==> src/rtl/noc_traffic_node.sv <==
// NoC traffic generator/checker endpoint: bursts packets out, checks packets in.
// Define NOC_TEST_BACKPRESSURE_EN to drive receive_ready from a 16-bit LFSR.
`ifndef Noc_ID_X_Width
`define Noc_ID_X_Width 4
`endif
`ifndef Noc_ID_Y_Width
`define Noc_ID_Y_Width 4
`endif
`ifndef Noc_Data_Width
`define Noc_Data_Width 32
`endif

module noc_traffic_node #(
  parameter logic [`Noc_ID_X_Width-1:0] X_ID      = '0,
  parameter logic [`Noc_ID_Y_Width-1:0] Y_ID      = '0,
  parameter logic [`Noc_ID_X_Width-1:0] DEST_X_ID = '0,
  parameter logic [`Noc_ID_Y_Width-1:0] DEST_Y_ID = '0,
  parameter int VC_NUM        = 2,
  parameter int SEND_VC       = 0,
  parameter int PAYLOAD_FLITS = 2,
  parameter int PKT_COUNT     = 4,
  parameter int GAP_CYCLES    = 0
) (
  input  logic                       noc_clk,
  input  logic                       noc_rst_n,
  input  logic                       send_start,
  output logic [VC_NUM-1:0]          sender_valid,
  input  logic [VC_NUM-1:0]          sender_ready,
  output logic [`Noc_Data_Width-1:0] sender_flit,
  output logic                       sender_is_header,
  output logic                       sender_is_tail,
  input  logic [VC_NUM-1:0]          receive_valid,
  output logic [VC_NUM-1:0]          receive_ready,
  input  logic [`Noc_Data_Width-1:0] receive_flit,
  input  logic                       receive_is_header,
  input  logic                       receive_is_tail,
  output logic                       tx_done,
  output logic [15:0]                rx_pkt_count,
  output logic [15:0]                err_count
);
  localparam int XW  = `Noc_ID_X_Width;
  localparam int YW  = `Noc_ID_Y_Width;
  localparam int DW  = `Noc_Data_Width;
  localparam int PAD = DW - 2*XW - 2*YW - 16;
  localparam logic [1:0] S_IDLE = 2'd0;
  localparam logic [1:0] S_HDR  = 2'd1;
  localparam logic [1:0] S_BODY = 2'd2;
  localparam logic [1:0] S_GAP  = 2'd3;
  localparam logic [7:0] LEN      = 8'(PAYLOAD_FLITS);
  localparam logic [7:0] LAST_IDX = 8'(PAYLOAD_FLITS-1);
  localparam logic [7:0] LAST_SEQ = 8'(PKT_COUNT-1);
  localparam logic [7:0] GAP_M1   = 8'(GAP_CYCLES-1);

  function automatic logic [DW-1:0] f_hdr(input logic [7:0] seq);
    f_hdr = DW'({X_ID, Y_ID, DEST_X_ID, DEST_Y_ID, LEN, seq}) << PAD;
  endfunction

  function automatic logic [DW-1:0] f_body(input logic [7:0] seq,
                                           input logic [7:0] k);
    f_body = DW'({seq, k});
  endfunction

  logic [1:0]    r_state;
  logic [7:0]    r_seq, r_idx, r_gap;
  logic          r_valid, r_hdr, r_tail, r_tx_done;
  logic [DW-1:0] r_flit;
  logic          w_fire;

  assign w_fire = r_valid && sender_ready[SEND_VC];

  always_ff @(posedge noc_clk or negedge noc_rst_n) begin
    if (!noc_rst_n) begin
      r_state   <= S_IDLE;
      r_seq     <= '0;
      r_idx     <= '0;
      r_gap     <= '0;
      r_valid   <= 1'b0;
      r_hdr     <= 1'b0;
      r_tail    <= 1'b0;
      r_tx_done <= 1'b0;
      r_flit    <= '0;
    end else begin
      r_tx_done <= 1'b0;
      unique case (r_state)
        S_IDLE: if (send_start) begin
          r_state <= S_HDR;
          r_seq   <= '0;
          r_valid <= 1'b1;
          r_flit  <= f_hdr(8'd0);
          r_hdr   <= 1'b1;
          r_tail  <= 1'b0;
        end
        S_HDR: if (w_fire) begin
          r_state <= S_BODY;
          r_idx   <= '0;
          r_flit  <= f_body(r_seq, 8'd0);
          r_hdr   <= 1'b0;
          r_tail  <= (LAST_IDX == 8'd0);
        end
        S_BODY: if (w_fire) begin
          if (r_tail) begin
            r_tail <= 1'b0;
            if (r_seq == LAST_SEQ) begin
              r_valid   <= 1'b0;
              r_state   <= S_IDLE;
              r_tx_done <= 1'b1;
            end else if (GAP_CYCLES > 0) begin
              r_valid <= 1'b0;
              r_state <= S_GAP;
              r_gap   <= GAP_M1;
              r_seq   <= r_seq + 8'd1;
            end else begin
              r_state <= S_HDR;
              r_seq   <= r_seq + 8'd1;
              r_flit  <= f_hdr(r_seq + 8'd1);
              r_hdr   <= 1'b1;
            end
          end else begin
            r_idx  <= r_idx + 8'd1;
            r_flit <= f_body(r_seq, r_idx + 8'd1);
            r_tail <= (r_idx + 8'd1 == LAST_IDX);
          end
        end
        default: begin
          if (r_gap == 8'd0) begin
            r_state <= S_HDR;
            r_valid <= 1'b1;
            r_flit  <= f_hdr(r_seq);
            r_hdr   <= 1'b1;
          end else begin
            r_gap <= r_gap - 8'd1;
          end
        end
      endcase
    end
  end

  assign sender_valid     = VC_NUM'(r_valid) << SEND_VC;
  assign sender_flit      = r_flit;
  assign sender_is_header = r_hdr;
  assign sender_is_tail   = r_tail;
  assign tx_done          = r_tx_done;

  logic [VC_NUM-1:0] r_rdy;
  assign receive_ready = r_rdy;

`ifdef NOC_TEST_BACKPRESSURE_EN
  localparam logic [15:0] SEED = 16'hACE1 ^ 16'({X_ID, Y_ID});
  logic [15:0] r_lfsr;
  always_ff @(posedge noc_clk or negedge noc_rst_n) begin
    if (!noc_rst_n) begin
      r_lfsr <= SEED;
      r_rdy  <= '0;
    end else begin
      r_lfsr <= {r_lfsr[14:0],
                 r_lfsr[15] ^ r_lfsr[13] ^ r_lfsr[12] ^ r_lfsr[10]};
      r_rdy  <= r_lfsr[VC_NUM-1:0];
    end
  end
`else
  always_ff @(posedge noc_clk or negedge noc_rst_n) begin
    if (!noc_rst_n) r_rdy <= '0;
    else            r_rdy <= '1;
  end
`endif

  logic [XW-1:0] w_dx;
  logic [YW-1:0] w_dy;
  logic [7:0]    w_len, w_sq;
  logic          w_dst_bad;
  assign w_sq      = receive_flit[PAD +: 8];
  assign w_len     = receive_flit[PAD+8 +: 8];
  assign w_dy      = receive_flit[PAD+16 +: YW];
  assign w_dx      = receive_flit[PAD+16+YW +: XW];
  assign w_dst_bad = {w_dx, w_dy} != {X_ID, Y_ID};

  logic [2*VC_NUM-1:0] w_err_vec;
  logic [VC_NUM-1:0]   w_good_vec;

  // Independent checker per VC; errors are summed so simultaneous hits all count.
  for (genvar v = 0; v < VC_NUM; v++) begin : g_rx
    logic       r_st, r_perr;
    logic [7:0] r_len, r_sq, r_ix;
    logic       w_take, w_mis, w_last, w_tbad, w_g;
    logic [1:0] w_e;

    assign w_take = receive_valid[v] && r_rdy[v];
    assign w_mis  = receive_flit != f_body(r_sq, r_ix);
    assign w_last = r_ix == r_len - 8'd1;
    assign w_tbad = receive_is_tail != w_last;

    always_comb begin
      w_e = '0;
      w_g = 1'b0;
      if (w_take) begin
        if (receive_is_header) begin
          w_e = {1'b0, r_st} + {1'b0, w_dst_bad};
        end else if (!r_st) begin
          w_e = 2'd1;
        end else begin
          w_e = {1'b0, w_mis} + {1'b0, w_tbad};
          w_g = receive_is_tail && w_last && !w_mis && !r_perr;
        end
      end
    end

    assign w_err_vec[2*v +: 2] = w_e;
    assign w_good_vec[v]       = w_g;

    always_ff @(posedge noc_clk or negedge noc_rst_n) begin
      if (!noc_rst_n) begin
        r_st   <= 1'b0;
        r_perr <= 1'b0;
        r_len  <= '0;
        r_sq   <= '0;
        r_ix   <= '0;
      end else if (w_take) begin
        if (receive_is_header) begin
          r_st   <= 1'b1;
          r_len  <= w_len;
          r_sq   <= w_sq;
          r_ix   <= '0;
          r_perr <= w_dst_bad;
        end else if (r_st) begin
          r_ix   <= r_ix + 8'd1;
          r_perr <= r_perr | w_mis | w_tbad;
          if (receive_is_tail || w_last) r_st <= 1'b0;
        end
      end
    end
  end

  logic [4:0]  w_esum;
  logic [3:0]  w_gsum;
  logic [16:0] w_enext, w_gnext;
  logic [15:0] r_err, r_good;

  always_comb begin
    w_esum = '0;
    w_gsum = '0;
    for (int v = 0; v < VC_NUM; v++) begin
      w_esum = w_esum + 5'(w_err_vec[2*v +: 2]);
      w_gsum = w_gsum + 4'(w_good_vec[v]);
    end
  end

  assign w_enext = {1'b0, r_err} + 17'(w_esum);
  assign w_gnext = {1'b0, r_good} + 17'(w_gsum);

  always_ff @(posedge noc_clk or negedge noc_rst_n) begin
    if (!noc_rst_n) begin
      r_err  <= '0;
      r_good <= '0;
    end else begin
      r_err  <= w_enext[16] ? 16'hFFFF : w_enext[15:0];
      r_good <= w_gnext[16] ? 16'hFFFF : w_gnext[15:0];
    end
  end

  assign err_count    = r_err;
  assign rx_pkt_count = r_good;

  logic w_unused;
  assign w_unused = ^sender_ready;
endmodule

==> config.mk <==
export PLATFORM = asap7
export DESIGN_NAME = noc_traffic_node
export DESIGN_NICKNAME = d
export VERILOG_FILES = /design/src/rtl/noc_traffic_node.sv
export SDC_FILE = /design/constraint.sdc
export NUM_CORES = 1
export LEC_CHECK = 0
export BUFFER_PORTS_ARGS = -buffer_cell BUFx3_ASAP7_75t_R
export CORE_UTILIZATION = 44
export CORNER = BC
export DETAILED_ROUTE_END_ITERATION = 10
export MAX_ROUTING_LAYER = M5
export PLACE_DENSITY_LB_ADDON = 0.25
export SLEW_MARGIN = 20
export SYNTH_ARGS = -nofsm -noshare
export SYNTH_HDL_FRONTEND = slang
export SYNTH_SLANG_ARGS = --single-unit
==> constraint.sdc <==
# times in ps, capacitances in fF
create_clock -name noc_clk -period 607 [get_ports noc_clk]
set_input_delay 91.05 -clock noc_clk [delete_from_list [all_inputs] [get_ports noc_clk]]
set_output_delay 91.05 -clock noc_clk [all_outputs]
set_load 5 [all_outputs]
* Yosys cells after proc, flatten, opt, wreduce, memory -nomap -nowiden
Index checks and enable logic that the tools add are counted.
** Word-level totals
- Register bits after elaboration :: 147
- Logic and storage cells :: 170
- Input port bits :: 41
** Cells by class
- Add/subtract/negate cells :: 15
- Multiplexer cells :: 70
- Bitwise logic cells :: 7
- Reductions and logical operators :: 38
- Equal/unequal tests :: 18
** Operators with widths (number)
- 2-to-1 mux 32 bit :: 6
- case mux 32 bit (3 select lines) :: 1
- 2-to-1 mux 8 bit :: 11
- inequality test 32 x 16 -> 1 bit :: 2
- 2-to-1 mux 1 bit :: 33
- adder 8 x 1 -> 8 bit (second input constant) :: 4
- 2-to-1 mux 16 bit :: 2
- case mux 8 bit (2 select lines) :: 2
- subtractor 8 x 1 -> 8 bit (second input constant) :: 3
- 2-to-1 mux 2 bit :: 11
- adder 16 x 2 -> 17 bit :: 1
- adder 16 x 3 -> 17 bit :: 1
- equality test 8 bit :: 2
- AND reduction 5 bit :: 3
- inequality test 2 bit (second input constant) :: 7
- AND reduction 6 bit :: 2
- adder 1 x 1 -> 2 bit :: 5
- AND reduction 2 bit :: 5
- logical AND 1 bit :: 9
- case mux 1 bit (3 select lines) :: 3
- equality test 8 x 1 -> 1 bit (second input constant) :: 1
- equality test 8 x 2 -> 1 bit (second input constant) :: 1
- logical NOT 8 bit :: 1
- AND reduction 4 bit :: 2
- 16 further kinds :: 30

* Depth between registers and ports, before layout
Gate-level depths: netlist of the first run.
- Word-level depth :: 11
- Mapped depth :: 17

* Worst setup path after synthesis of the first run
OpenSTA, ideal clock, no wires.
- Kind :: reg2reg
- Start :: reg g_rx[0].r_len[1]
- End :: reg r_good[15], in the netlist rx_pkt_count[15]
- Period minus slack after synthesis :: 470.3 ps
- Setup slack :: 136.7 ps
- Stages on the path, launching flop included :: 16
- Setup time :: 15.2 ps
- Required time :: 591.8 ps
- Buffers on the path :: 1
- Data arrival time :: 455.1 ps
- Path through :: DFFASRHQNx1 BUFx2 AND5x1 AND3x1 XNOR2x2 AND5x1 AND2x2 AND4x1 FAx1 OR4x2 OR4x2 OR3x2 OR4x2 OR3x1 OR2x2 NAND2x1
** On the way
- Word-level cells in the longest chain between the ends :: 11
** RTL lines
- from (decl) :: line 183 : logic [7:0] r_len, r_sq, r_ix;
- from (signal assigned) :: line 220 : r_len <= w_len;
- subtractor 8 x 1 -> 8 bit :: line 189 : assign w_last = r_ix == r_len - 8'd1;
- equality test 8 bit :: line 189
- logical AND 1 bit (3 in a row) :: line 202 : w_g = receive_is_tail && w_last && !w_mis && !r_perr;
- 2-to-1 mux 1 bit :: line 198 : end else if (!r_st) begin
- 2-to-1 mux 1 bit :: line 196 : if (receive_is_header) begin
- 2-to-1 mux 1 bit :: line 195 : if (w_take) begin
- adder 1 x 1 -> 2 bit :: line 243 : w_gsum = w_gsum + 4'(w_good_vec[v]);
- adder 16 x 2 -> 17 bit :: line 248 : assign w_gnext = {1'b0, r_good} + 17'(w_gsum);
- 2-to-1 mux 16 bit :: line 256 : r_good <= w_gnext[16] ? 16'hFFFF : w_gnext[15:0];
- to (signal assigned) :: line 256
- to (decl) :: line 236 : logic [15:0] r_err, r_good;
No other way between the ends.
A chain may end at the register's enable or synchronous reset.

* Final worst setup path of the first run
- Start :: reg g_rx[0].r_len[0]
- End :: reg r_good[1], in the netlist rx_pkt_count[1]
Same word-level chain as after synthesis.

==> flow_summary.json, run 1 <==
{
  "dpl-instance-area_um2": 131,
  "path_buf_inv": 0,
  "vias": 8106,
  "boundaryPins": 112,
  "drt-m2-wl_um": 959,
  "coreArea_um2": 258,
  "grtUsagem4": 0.0244,
  "ctsHoldBuffers": 0,
  "pre_cts_ws_ps": 102,
  "cts-resized-gates": 0,
  "ys_ff_latch": 131,
  "cpMostUsedCell": "OR4x2",
  "start_kind": "flop",
  "synth_cell_type_count": 37,
  "fin_area_um2": 137,
  "grt-ovfl-total": 0,
  "fill_cells": 1410,
  "final_cell_mix": "132 x TIEHIx1, 131 x DFFASRHQNx1, 95 x INVx1, 94 x BUFx3, 75 x AO21x1",
  "power.switching_w": 0.000501,
  "synthArstFlopShare": 1.00,
  "port_buffers": 93,
  "clk_path_buf_depth": 2,
  "crit_path_top_delay_cell": "DFFASRHQNx1",
  "dp_hpwl_um": 1690,
  "ys.flop_type": "DFFASRHQNx1",
  "dp.cells": 1135,
  "drc": 0,
  "hold_viol": 0,
  "grt_max_degree": 90,
  "place_congestion": 0.622,
  "setup.worst_path.class": "flop to flop",
  "die_w_um": 18.3,
  "crit_family": "simple AND/OR/NAND/NOR gates",
  "fin_worst_skew_ps": 4.12,
  "drive_above_1_share": 0.289,
  "max_slew_margin": 0.413,
  "grt_pass1_vias": 7308,
  "cts_tree": "built",
  "power_density_nw_per_um2": 9560,
  "wl_m4_um": 188,
  "start_util": 0.451,
  "p_leak_nw": 76.0,
  "worst_setup_path_end_kind": "flop",
  "p_clk_frac": 0.269,
  "finalSetupViolCount": 0,
  "firstDrtPassIters": 4,
  "worst_slew_pin_slew_ps": 188,
  "cts_setup_buffers": 0,
  "m2_usage": 0.206,
  "hold_ws_ps": 38.7,
  "num_rows": 59,
  "slew_violations": 0,
  "hp-class": "flop to flop",
  "ys.warnings.count": 1,
  "grt_pass1_wl_um": 3640,
  "clkSlewWorstSetupHoldPaths_ps": 13,
  "fmax_ghz": 1.98,
  "die_h_um": 18.3,
  "ctsHtreeMaxLevel": 4,
  "grt_use_m3": 0.153,
  "clkLatencyLatePin_ps": 63,
  "ant_nets": 0,
  "power_switching_share": 0.384,
  "wl_m3_um": 1060,
  "pwr-share-comb": 0.409,
  "cts.sinks": 131,
  "period_needed_ps": 506,
  "drv_cap": 0,
  "cts_made_buffers": 17,
  "cp.arrival_ps": 553,
  "drtIter0Drc": 251,
  "yosysSeqAreaShare": 0.426,
  "drt_wl_total_um": 2270,
  "fin_tns_setup_ps": 0,
  "area_delta_synth_final_pct": 17.3,
  "nNetsFinal": 1082,
  "seq_power_share": 0.322,
  "wl_per_cell_um": 1.94,
  "vias_per_cell": 6.94,
  "syn_area_um2": 116,
  "gr-max-usage-layer": "M2",
  "cp.required_ps": 655,
  "min_period_over_period": 0.833,
  "worstPathCellList": "AND5x1 -> AND3x1 -> XNOR2x2 -> AND5x1 -> AND2x2 -> AND4x1 -> FAx1 -> OR4x2 -> OR4x2 -> OR3x2 -> OR4x2 -> NOR2x1 -> OR2x2",
  "cp_max_fo": 12,
  "root_buffer": "BUFx4",
  "syn_avg_cell_area_um2": 0.141,
  "fin_cells": 1168,
  "grtUsageTotal": 0.107,
  "final_common_cell": "TIEHIx1",
  "syn_inst": 824,
  "die_area_um2": 334,
  "diodes": 0,
  "setup_ws_ps": 101,
  "grt_setup_unrepaired": "no",
  "ir_drop_v": 0.00483,
  "slowest_delay_ps": 61,
  "rrSetupSlack_ps": 101,
  "status": "finished, final reports clean",
  "internal_power_w": 0.000804
}
[flip-flops by register name, summed over array words and instances (netlist names)]
register,count
err_count,16
g_rx.r_ix,16
g_rx.r_len,16
g_rx.r_sq,16
rx_pkt_count,16
sender_flit,16
r_gap,8
r_idx,8
r_seq,8
g_rx.r_perr,2
g_rx.r_st,2
r_state,2
r_valid,1
receive_ready,1
sender_is_header,1
sender_is_tail,1
tx_done,1
[cells by family after synthesis]
| kind of cell | after synthesis | synth area share |
|---|---|---|
| and+or+nand+nor | 303 | 0.243 |
| xor gates and xnor gates | 83 | 0.114 |
| AOI/OAI and AO/OA | 157 | 0.142 |
| adders and majority gates | 5 | 0.00814 |
| buffers and inverters | 143 | 0.0657 |
| other | 2 | 0.000751 |
| DFF | 131 | 0.426 |
[path summary, 6_finish.rpt]
| check | depth (start not counted) | start | endpoint |
|---|---|---|---|
| worst max-delay path | 13 | g_rx[0].r_len[0] | rx_pkt_count[1] |
| worst min-delay path | 1 | sender_flit[15] | sender_flit[15] |
| worst max register to register | 13 | g_rx[0].r_len[0] | rx_pkt_count[1] |
| worst min register to register | 1 | sender_flit[15] | sender_flit[15] |
| max in group asynchronous | 2 | noc_rst_n | g_rx[0].r_st |
| min in group asynchronous | 1 | noc_rst_n | sender_flit[1] |
[synth_stat cells, types with 9 or more instances]
library cell  instances  share of area
AND2x2               33          0.025
AND3x1               37          0.028
AND4x1               32          0.028
AND5x1               13          0.013
AO21x1               75          0.056
AOI21x1              12          0.012
BUFx2                48          0.030
DFFASRHQNx1         131           0.43
INVx1                95          0.036
NAND2x1              39          0.029
NOR2x1               53          0.040
OA21x2               20          0.018
OAI21x1              25          0.025
OAI22x1               9          0.011
OR2x2                24          0.018
OR3x1                39          0.029
OR4x1                13          0.011
OR5x1                10          0.010
XNOR2x2              32          0.044
XOR2x2               51          0.070
[worst register-to-register path, stage by stage, from the launching register on]
cell         delay (ps)
DFFASRHQNx1          61
AND5x1               43
AND3x1               26
XNOR2x2              23
AND5x1               33
AND2x2               24
AND4x1               32
FAx1                 32
OR4x2                45
OR4x2                39
OR3x2                32
OR4x2                42
NOR2x1               32
OR2x2                27
[per-layer routing]
layer,vias up,share of wire
M1,3049,-
M2,4573,0.42
M3,410,0.47
M4,74,0.083
M5,0,0.028
M6,0,0
M7,-,0
[power groups by stage]
stage	sequential, W	combinational (W)	clock, W
global route	0.000426	0.000555	0.000365
CTS	0.000421	0.000534	0.000355
global placement	0.000425	0.000531	0
floorplan	0.000396	0.000468	0
detailed placement	0.000426	0.000533	0
finish	0.000421	0.000533	0.000351
[layout make-up]
class,instances,area (um^2),area share
Clock inverter,10,0.875,0.00641
Multi-Input combinational cell,548,59.0,0.432
Timing Repair Buffer,95,8.54,0.0626
Inverter,95,4.16,0.0304
Tie cell,149,6.52,0.0477
Clock buffer,22,4.30,0.0315
Tap cell,118,3.44,0.0252
Sequential cell,131,49.7,0.364
[stage by stage]
| stage | total power [W] | util |
|---|---|---|
| finish | 0.00130 | 0.529 |
| CTS | 0.00131 | 0.528 |
| detailed placement | 0.000959 | 0.508 |
| global placement | 0.000955 | 0.508 |
| global route | 0.00135 | 0.529 |
| floorplan | 0.000864 | - |
Note: power is estimated with default switching activity, not from simulation.
==> run 2: changes to the inputs <==
Clock period 607 ps to 520 ps, I/O delays scaled along.
==> run 2 against run 1 <==
Sequential power is 16% higher; register-to-register slack got worse by 74 ps; die area stayed put; clock-buffer cell count is 2 higher; flip-flop and latch count did not move; maximum frequency rose by 2.7%; setup slack worse by 74 ps.
==> flow_summary.json, run 2 (synthesized netlist as in run 1, its figures left out) <==
{
  "status": "finished, final reports clean",
  "power_w": 0.00153,
  "die_w_um": 18.3,
  "fin_cells": 1172,
  "fin_area_um2": 137,
  "slew_violations": 0,
  "path_buf_inv": 0,
  "drv_cap": 0,
  "worst_slew_pin_slew_ps": 188,
  "ctsHoldBuffers": 0,
  "cts_tree": "built",
  "multi_input_area_um2": 59.0,
  "drc": 0,
  "dp.cells": 1140,
  "start_util": 0.451,
  "fin_tns_setup_ps": 0,
  "cp.required_ps": 567,
  "vias_per_cell": 6.92,
  "start_kind": "flop",
  "grtUsageTotal": 0.107,
  "crit_family": "simple AND/OR/NAND/NOR gates",
  "worst_setup_path_end_kind": "flop",
  "drive_above_1_share": 0.291,
  "dp_hpwl_um": 1700,
  "area_delta_synth_final_pct": 18.0,
  "nNetsFinal": 1088,
  "grt_pass1_wl_um": 3660,
  "vias": 8114,
  "grt_max_degree": 79,
  "pwr-share-comb": 0.412,
  "slowest_delay_ps": 49,
  "fmax_ghz": 2.03,
  "pre_cts_ws_ps": 29.7,
  "fill_cells": 1422,
  "internal_power_w": 0.000959,
  "cpMostUsedCell": "OR4x2",
  "cts_setup_buffers": 0,
  "cts_made_buffers": 17,
  "worstPathCellList": "AND5x1 -> AND3x1 -> XNOR2x2 -> AND5x1 -> AND2x2 -> AND4x1 -> FAx1 -> OR4x2 -> OR4x2 -> OR3x2 -> OR4x2 -> NOR2x1 -> OR2x2",
  "place_congestion": 0.611,
  "cp_max_fo": 12,
  "ir_drop_v": 0.00490,
  "clkSlewWorstSetupHoldPaths_ps": 12,
  "clkLatencyLatePin_ps": 62,
  "clk_path_buf_depth": 2,
  "max_slew_margin": 0.412,
  "firstDrtPassIters": 4,
  "boundaryPins": 112,
  "final_cell_mix": "132 x TIEHIx1, 131 x DFFASRHQNx1, 98 x BUFx3, 95 x INVx1, 75 x AO21x1",
  "grt_setup_unrepaired": "no",
  "power_density_nw_per_um2": 11200,
  "wl_per_cell_um": 1.94,
  "seq_power_share": 0.318,
  "grt-ovfl-total": 0,
  "num_rows": 59,
  "cts.sinks": 131,
  "final_common_cell": "TIEHIx1",
  "period_needed_ps": 492,
  "regArea_um2": 49.7,
  "crit_path_top_delay_cell": "DFFASRHQNx1",
  "finalSetupViolCount": 0,
  "fin_worst_skew_ps": 4.63,
  "cts-resized-gates": 0,
  "p_leak_nw": 76.9,
  "root_buffer": "BUFx4",
  "grt_pass1_vias": 7291,
  "die_area_um2": 334,
  "coreArea_um2": 258,
  "power_switching_share": 0.374,
  "diodes": 0,
  "cp.arrival_ps": 540,
  "hp-class": "primary input to asynchronous set/reset pin",
  "ant_nets": 0,
  "drtIter0Drc": 201,
  "hold_viol": 0,
  "setup_ws_ps": 27.6,
  "power.switching_w": 0.000573,
  "p_clk_frac": 0.270,
  "port_buffers": 93,
  "die_h_um": 18.3,
  "drt_wl_total_um": 2270,
  "ctsHtreeMaxLevel": 4,
  "min_period_over_period": 0.947,
  "dpl-instance-area_um2": 132,
  "setup.worst_path.class": "flop to flop"
}
## run 2: changes by cell type in the layout (fill, tap and decap cells not counted), sizes merged
cell / previous run / this run
BUF: 117 / 125
INV: 105 / 101
## run 2: path summary, 6_finish.rpt
path	endpoint	cells after the start	slack, ps	from
setup / recovery	rx_pkt_count[1]	13	28	g_rx[0].r_len[4]
hold / removal	sender_flit[6]	1	15	noc_rst_n
setup reg to reg	rx_pkt_count[1]	13	28	g_rx[0].r_len[4]
hold reg to reg	sender_flit[8]	1	39	sender_flit[8]
max in group asynchronous	g_rx[1].r_sq[5]	3	414	noc_rst_n
min in group noc_clk	g_rx[0].r_len[7]	2	32	receive_flit[15]
## run 2: area by class of cell
type,count,share of cell area
Multi-Input combinational cell,548,0.430
Sequential cell,131,0.362
Timing Repair Buffer,101,0.0682
Tie cell,149,0.0475
Clock buffer,24,0.0341
Inverter,95,0.0303
Tap cell,118,0.0251
Clock inverter,6,0.00361
## run 2: power by group through the flow
stage	Clock [W]	Combinational [W]	Sequential, W
final	0.000414	0.000630	0.000487
after global routing	0.000432	0.000656	0.000493
after CTS	0.000419	0.000630	0.000487
after detailed placement	0	0.000628	0.000493
after global placement	0	0.000626	0.000493
after floorplan	0	0.000546	0.000462
## run 2: routing by layer
| metal | GRT usage | part of all wire | routed length, um | vias up |
|---|---|---|---|---|
| M1 | - | - | - | 3059 |
| M5 | 0.0223 | 0.028 | 63 | 0 |
| M4 | 0.0222 | 0.075 | 170 | 72 |
| M3 | 0.151 | 0.46 | 1050 | 403 |
| M2 | 0.211 | 0.43 | 985 | 4580 |
| M7 | - | 0 | 0 | - |
| M6 | - | 0 | 0 | 0 |
## run 2: per-stage QoR
stage / utilization / hold slack [ps]
global route: 0.532 / 12.2
global placement: 0.510 / 38.1
detailed placement: 0.510 / 38.0
floorplan: - / 36.9
CTS: 0.530 / 30.4
finish: 0.532 / 15.0
==> run 3: changes to the inputs <==
Clock period 520 ps to 640 ps, I/O delays scaled along.
==> run 3 against run 2 <==
Hold slack gained 24 ps; register-to-register slack gained 110 ps; critical path type unchanged; combinational power shrank 20%.
==> flow_summary.json, run 3 (synthesized netlist as in run 1, its figures left out) <==
{
  "status": "finished, final reports clean",
  "grt_pass1_vias": 7352,
  "worst-r2r-cell-count": 13,
  "cts_made_buffers": 17,
  "period_needed_ps": 507,
  "ctsHoldBuffers": 0,
  "start_kind": "flop",
  "finalSetupViolCount": 0,
  "grt_setup_unrepaired": "no",
  "cp.arrival_ps": 556,
  "timing.rr.end": "rx_pkt_count[1]",
  "hold_ws_ps": 38.6,
  "min_period_over_period": 0.792,
  "grt_pass1_wl_um": 3690,
  "clk_path_buf_depth": 2,
  "p_leak_nw": 75.7,
  "r2r_start": "g_rx[0].r_len[0]",
  "clkLatencyLatePin_ps": 63,
  "firstDrtPassIters": 3,
  "drv_cap": 0,
  "cp_max_fo": 12,
  "ant_nets": 0,
  "hp-class": "flop to flop",
  "area_delta_synth_final_pct": 17.1,
  "fin_worst_skew_ps": 5.16,
  "worst_slew_pin_slew_ps": 188,
  "drt_wl_total_um": 2280,
  "fmax_ghz": 1.97,
  "vias_per_cell": 6.96,
  "whs_path_depth": 1,
  "worstPathCellList": "AND5x1 -> AND3x1 -> XNOR2x2 -> AND5x1 -> AND2x2 -> AND4x1 -> FAx1 -> OR4x2 -> OR4x2 -> OR3x2 -> OR4x2 -> NOR2x1 -> OR2x2",
  "die_area_um2": 334,
  "root_buffer": "BUFx4",
  "boundaryPins": 112,
  "die_h_um": 18.3,
  "cts.sinks": 131,
  "start_util": 0.451,
  "pre_cts_ws_ps": 127,
  "min-delay-start": "sender_flit[15]",
  "cpMostUsedCell": "OR4x2",
  "grtUsageTotal": 0.108,
  "final_common_cell": "TIEHIx1",
  "ir_drop_v": 0.00445,
  "place_congestion": 0.628,
  "port_buffers": 93,
  "setup.worst_path.class": "flop to flop",
  "grt-ovfl-total": 0,
  "final_cell_mix": "132 x TIEHIx1, 131 x DFFASRHQNx1, 95 x INVx1, 94 x BUFx3, 75 x AO21x1",
  "setup_ws_ps": 133,
  "drtIter0Drc": 158,
  "wl_per_cell_um": 1.95,
  "diodes": 0,
  "drc": 0,
  "fin_tns_setup_ps": 0,
  "clkSlewWorstSetupHoldPaths_ps": 12,
  "cp.required_ps": 689,
  "hold_viol": 0,
  "slowest_delay_ps": 61,
  "cts-resized-gates": 0,
  "whs_endpoint": "sender_flit[15]",
  "die_w_um": 18.3,
  "vias": 8129,
  "cts_setup_buffers": 0,
  "dp_hpwl_um": 1700,
  "nNetsFinal": 1082,
  "max_slew_margin": 0.414,
  "slew_violations": 0,
  "grt_max_degree": 89,
  "rrSetupSlack_ps": 133,
  "cts_tree": "built",
  "power_density_nw_per_um2": 9000,
  "crit_path_top_delay_cell": "DFFASRHQNx1",
  "ctsHtreeMaxLevel": 4,
  "worst_setup_path_end_kind": "flop",
  "coreArea_um2": 258,
  "num_rows": 59,
  "fill_cells": 1396,
  "drive_above_1_share": 0.289
}
## run 3: changes by cell type in the layout (fill, tap and decap cells not counted), sizes merged
cell | previous run | this run
INV | 101 | 106
BUF | 125 | 116
## run 3: through the flow
| step | cells | power, W | instance area (um^2) | util |
|---|---|---|---|---|
| 6_report | 1168 | 0.00123 | 136 | 0.528 |
| 3_3_place_gp | 1135 | 0.000907 | 131 | 0.508 |
| 4_1_cts | 1167 | 0.00123 | 136 | 0.527 |
| 2_1_floorplan | 971 | 0.000820 | 123 | - |
| 3_5_place_dp | 1135 | 0.000909 | 131 | 0.508 |
| 5_1_grt | 1168 | 0.00127 | 136 | 0.528 |
## run 3: worst max path at each step
stage                     depth (start not counted)                to        startpoint
after floorplan                                  13  rx_pkt_count[15]  receive_flit[21]
after global placement                           13   rx_pkt_count[4]  receive_flit[21]
after detailed placement                         13   rx_pkt_count[4]  receive_flit[21]
after CTS                                        13   rx_pkt_count[4]  g_rx[0].r_len[0]
after global routing                             13   rx_pkt_count[1]  g_rx[0].r_len[0]
final                                            13   rx_pkt_count[1]  g_rx[0].r_len[0]
## run 3: final cells by class
| type | count | area [um^2] | area share |
|---|---|---|---|
| Clock inverter | 11 | 0.933 | 0.00685 |
| Tap cell | 118 | 3.44 | 0.0252 |
| Multi-Input combinational cell | 548 | 59.0 | 0.433 |
| Timing Repair Buffer | 95 | 8.54 | 0.0627 |
| Inverter | 95 | 4.16 | 0.0305 |
| Tie cell | 149 | 6.52 | 0.0478 |
| Sequential cell | 131 | 49.7 | 0.364 |
| Clock buffer | 21 | 4.02 | 0.0295 |
## run 3: metal layers
metal | GRT usage | wire (um)
M2 | 0.213 | 971
M3 | 0.153 | 1070
M4 | 0.0214 | 176
M5 | 0.0225 | 61
M6 | - | 0
M7 | - | 0
## run 3: worst max-delay path: cells and delay by family (launching register included)
kind                     cells  cell delay, ps
AND/OR/NAND/NOR             11             372
flip-flops                   1              61
adder cells (fa/ha/maj)      1              33
XOR/XNOR                     1              23
## run 3: report_power, final
| part | internal (W) | switching [W] |
|---|---|---|
| sequential | 0.000320 | 0.0000786 |
| clock | 0.000184 | 0.000138 |
| combinational | 0.000247 | 0.000259 |
| total | 0.000751 | 0.000476 |
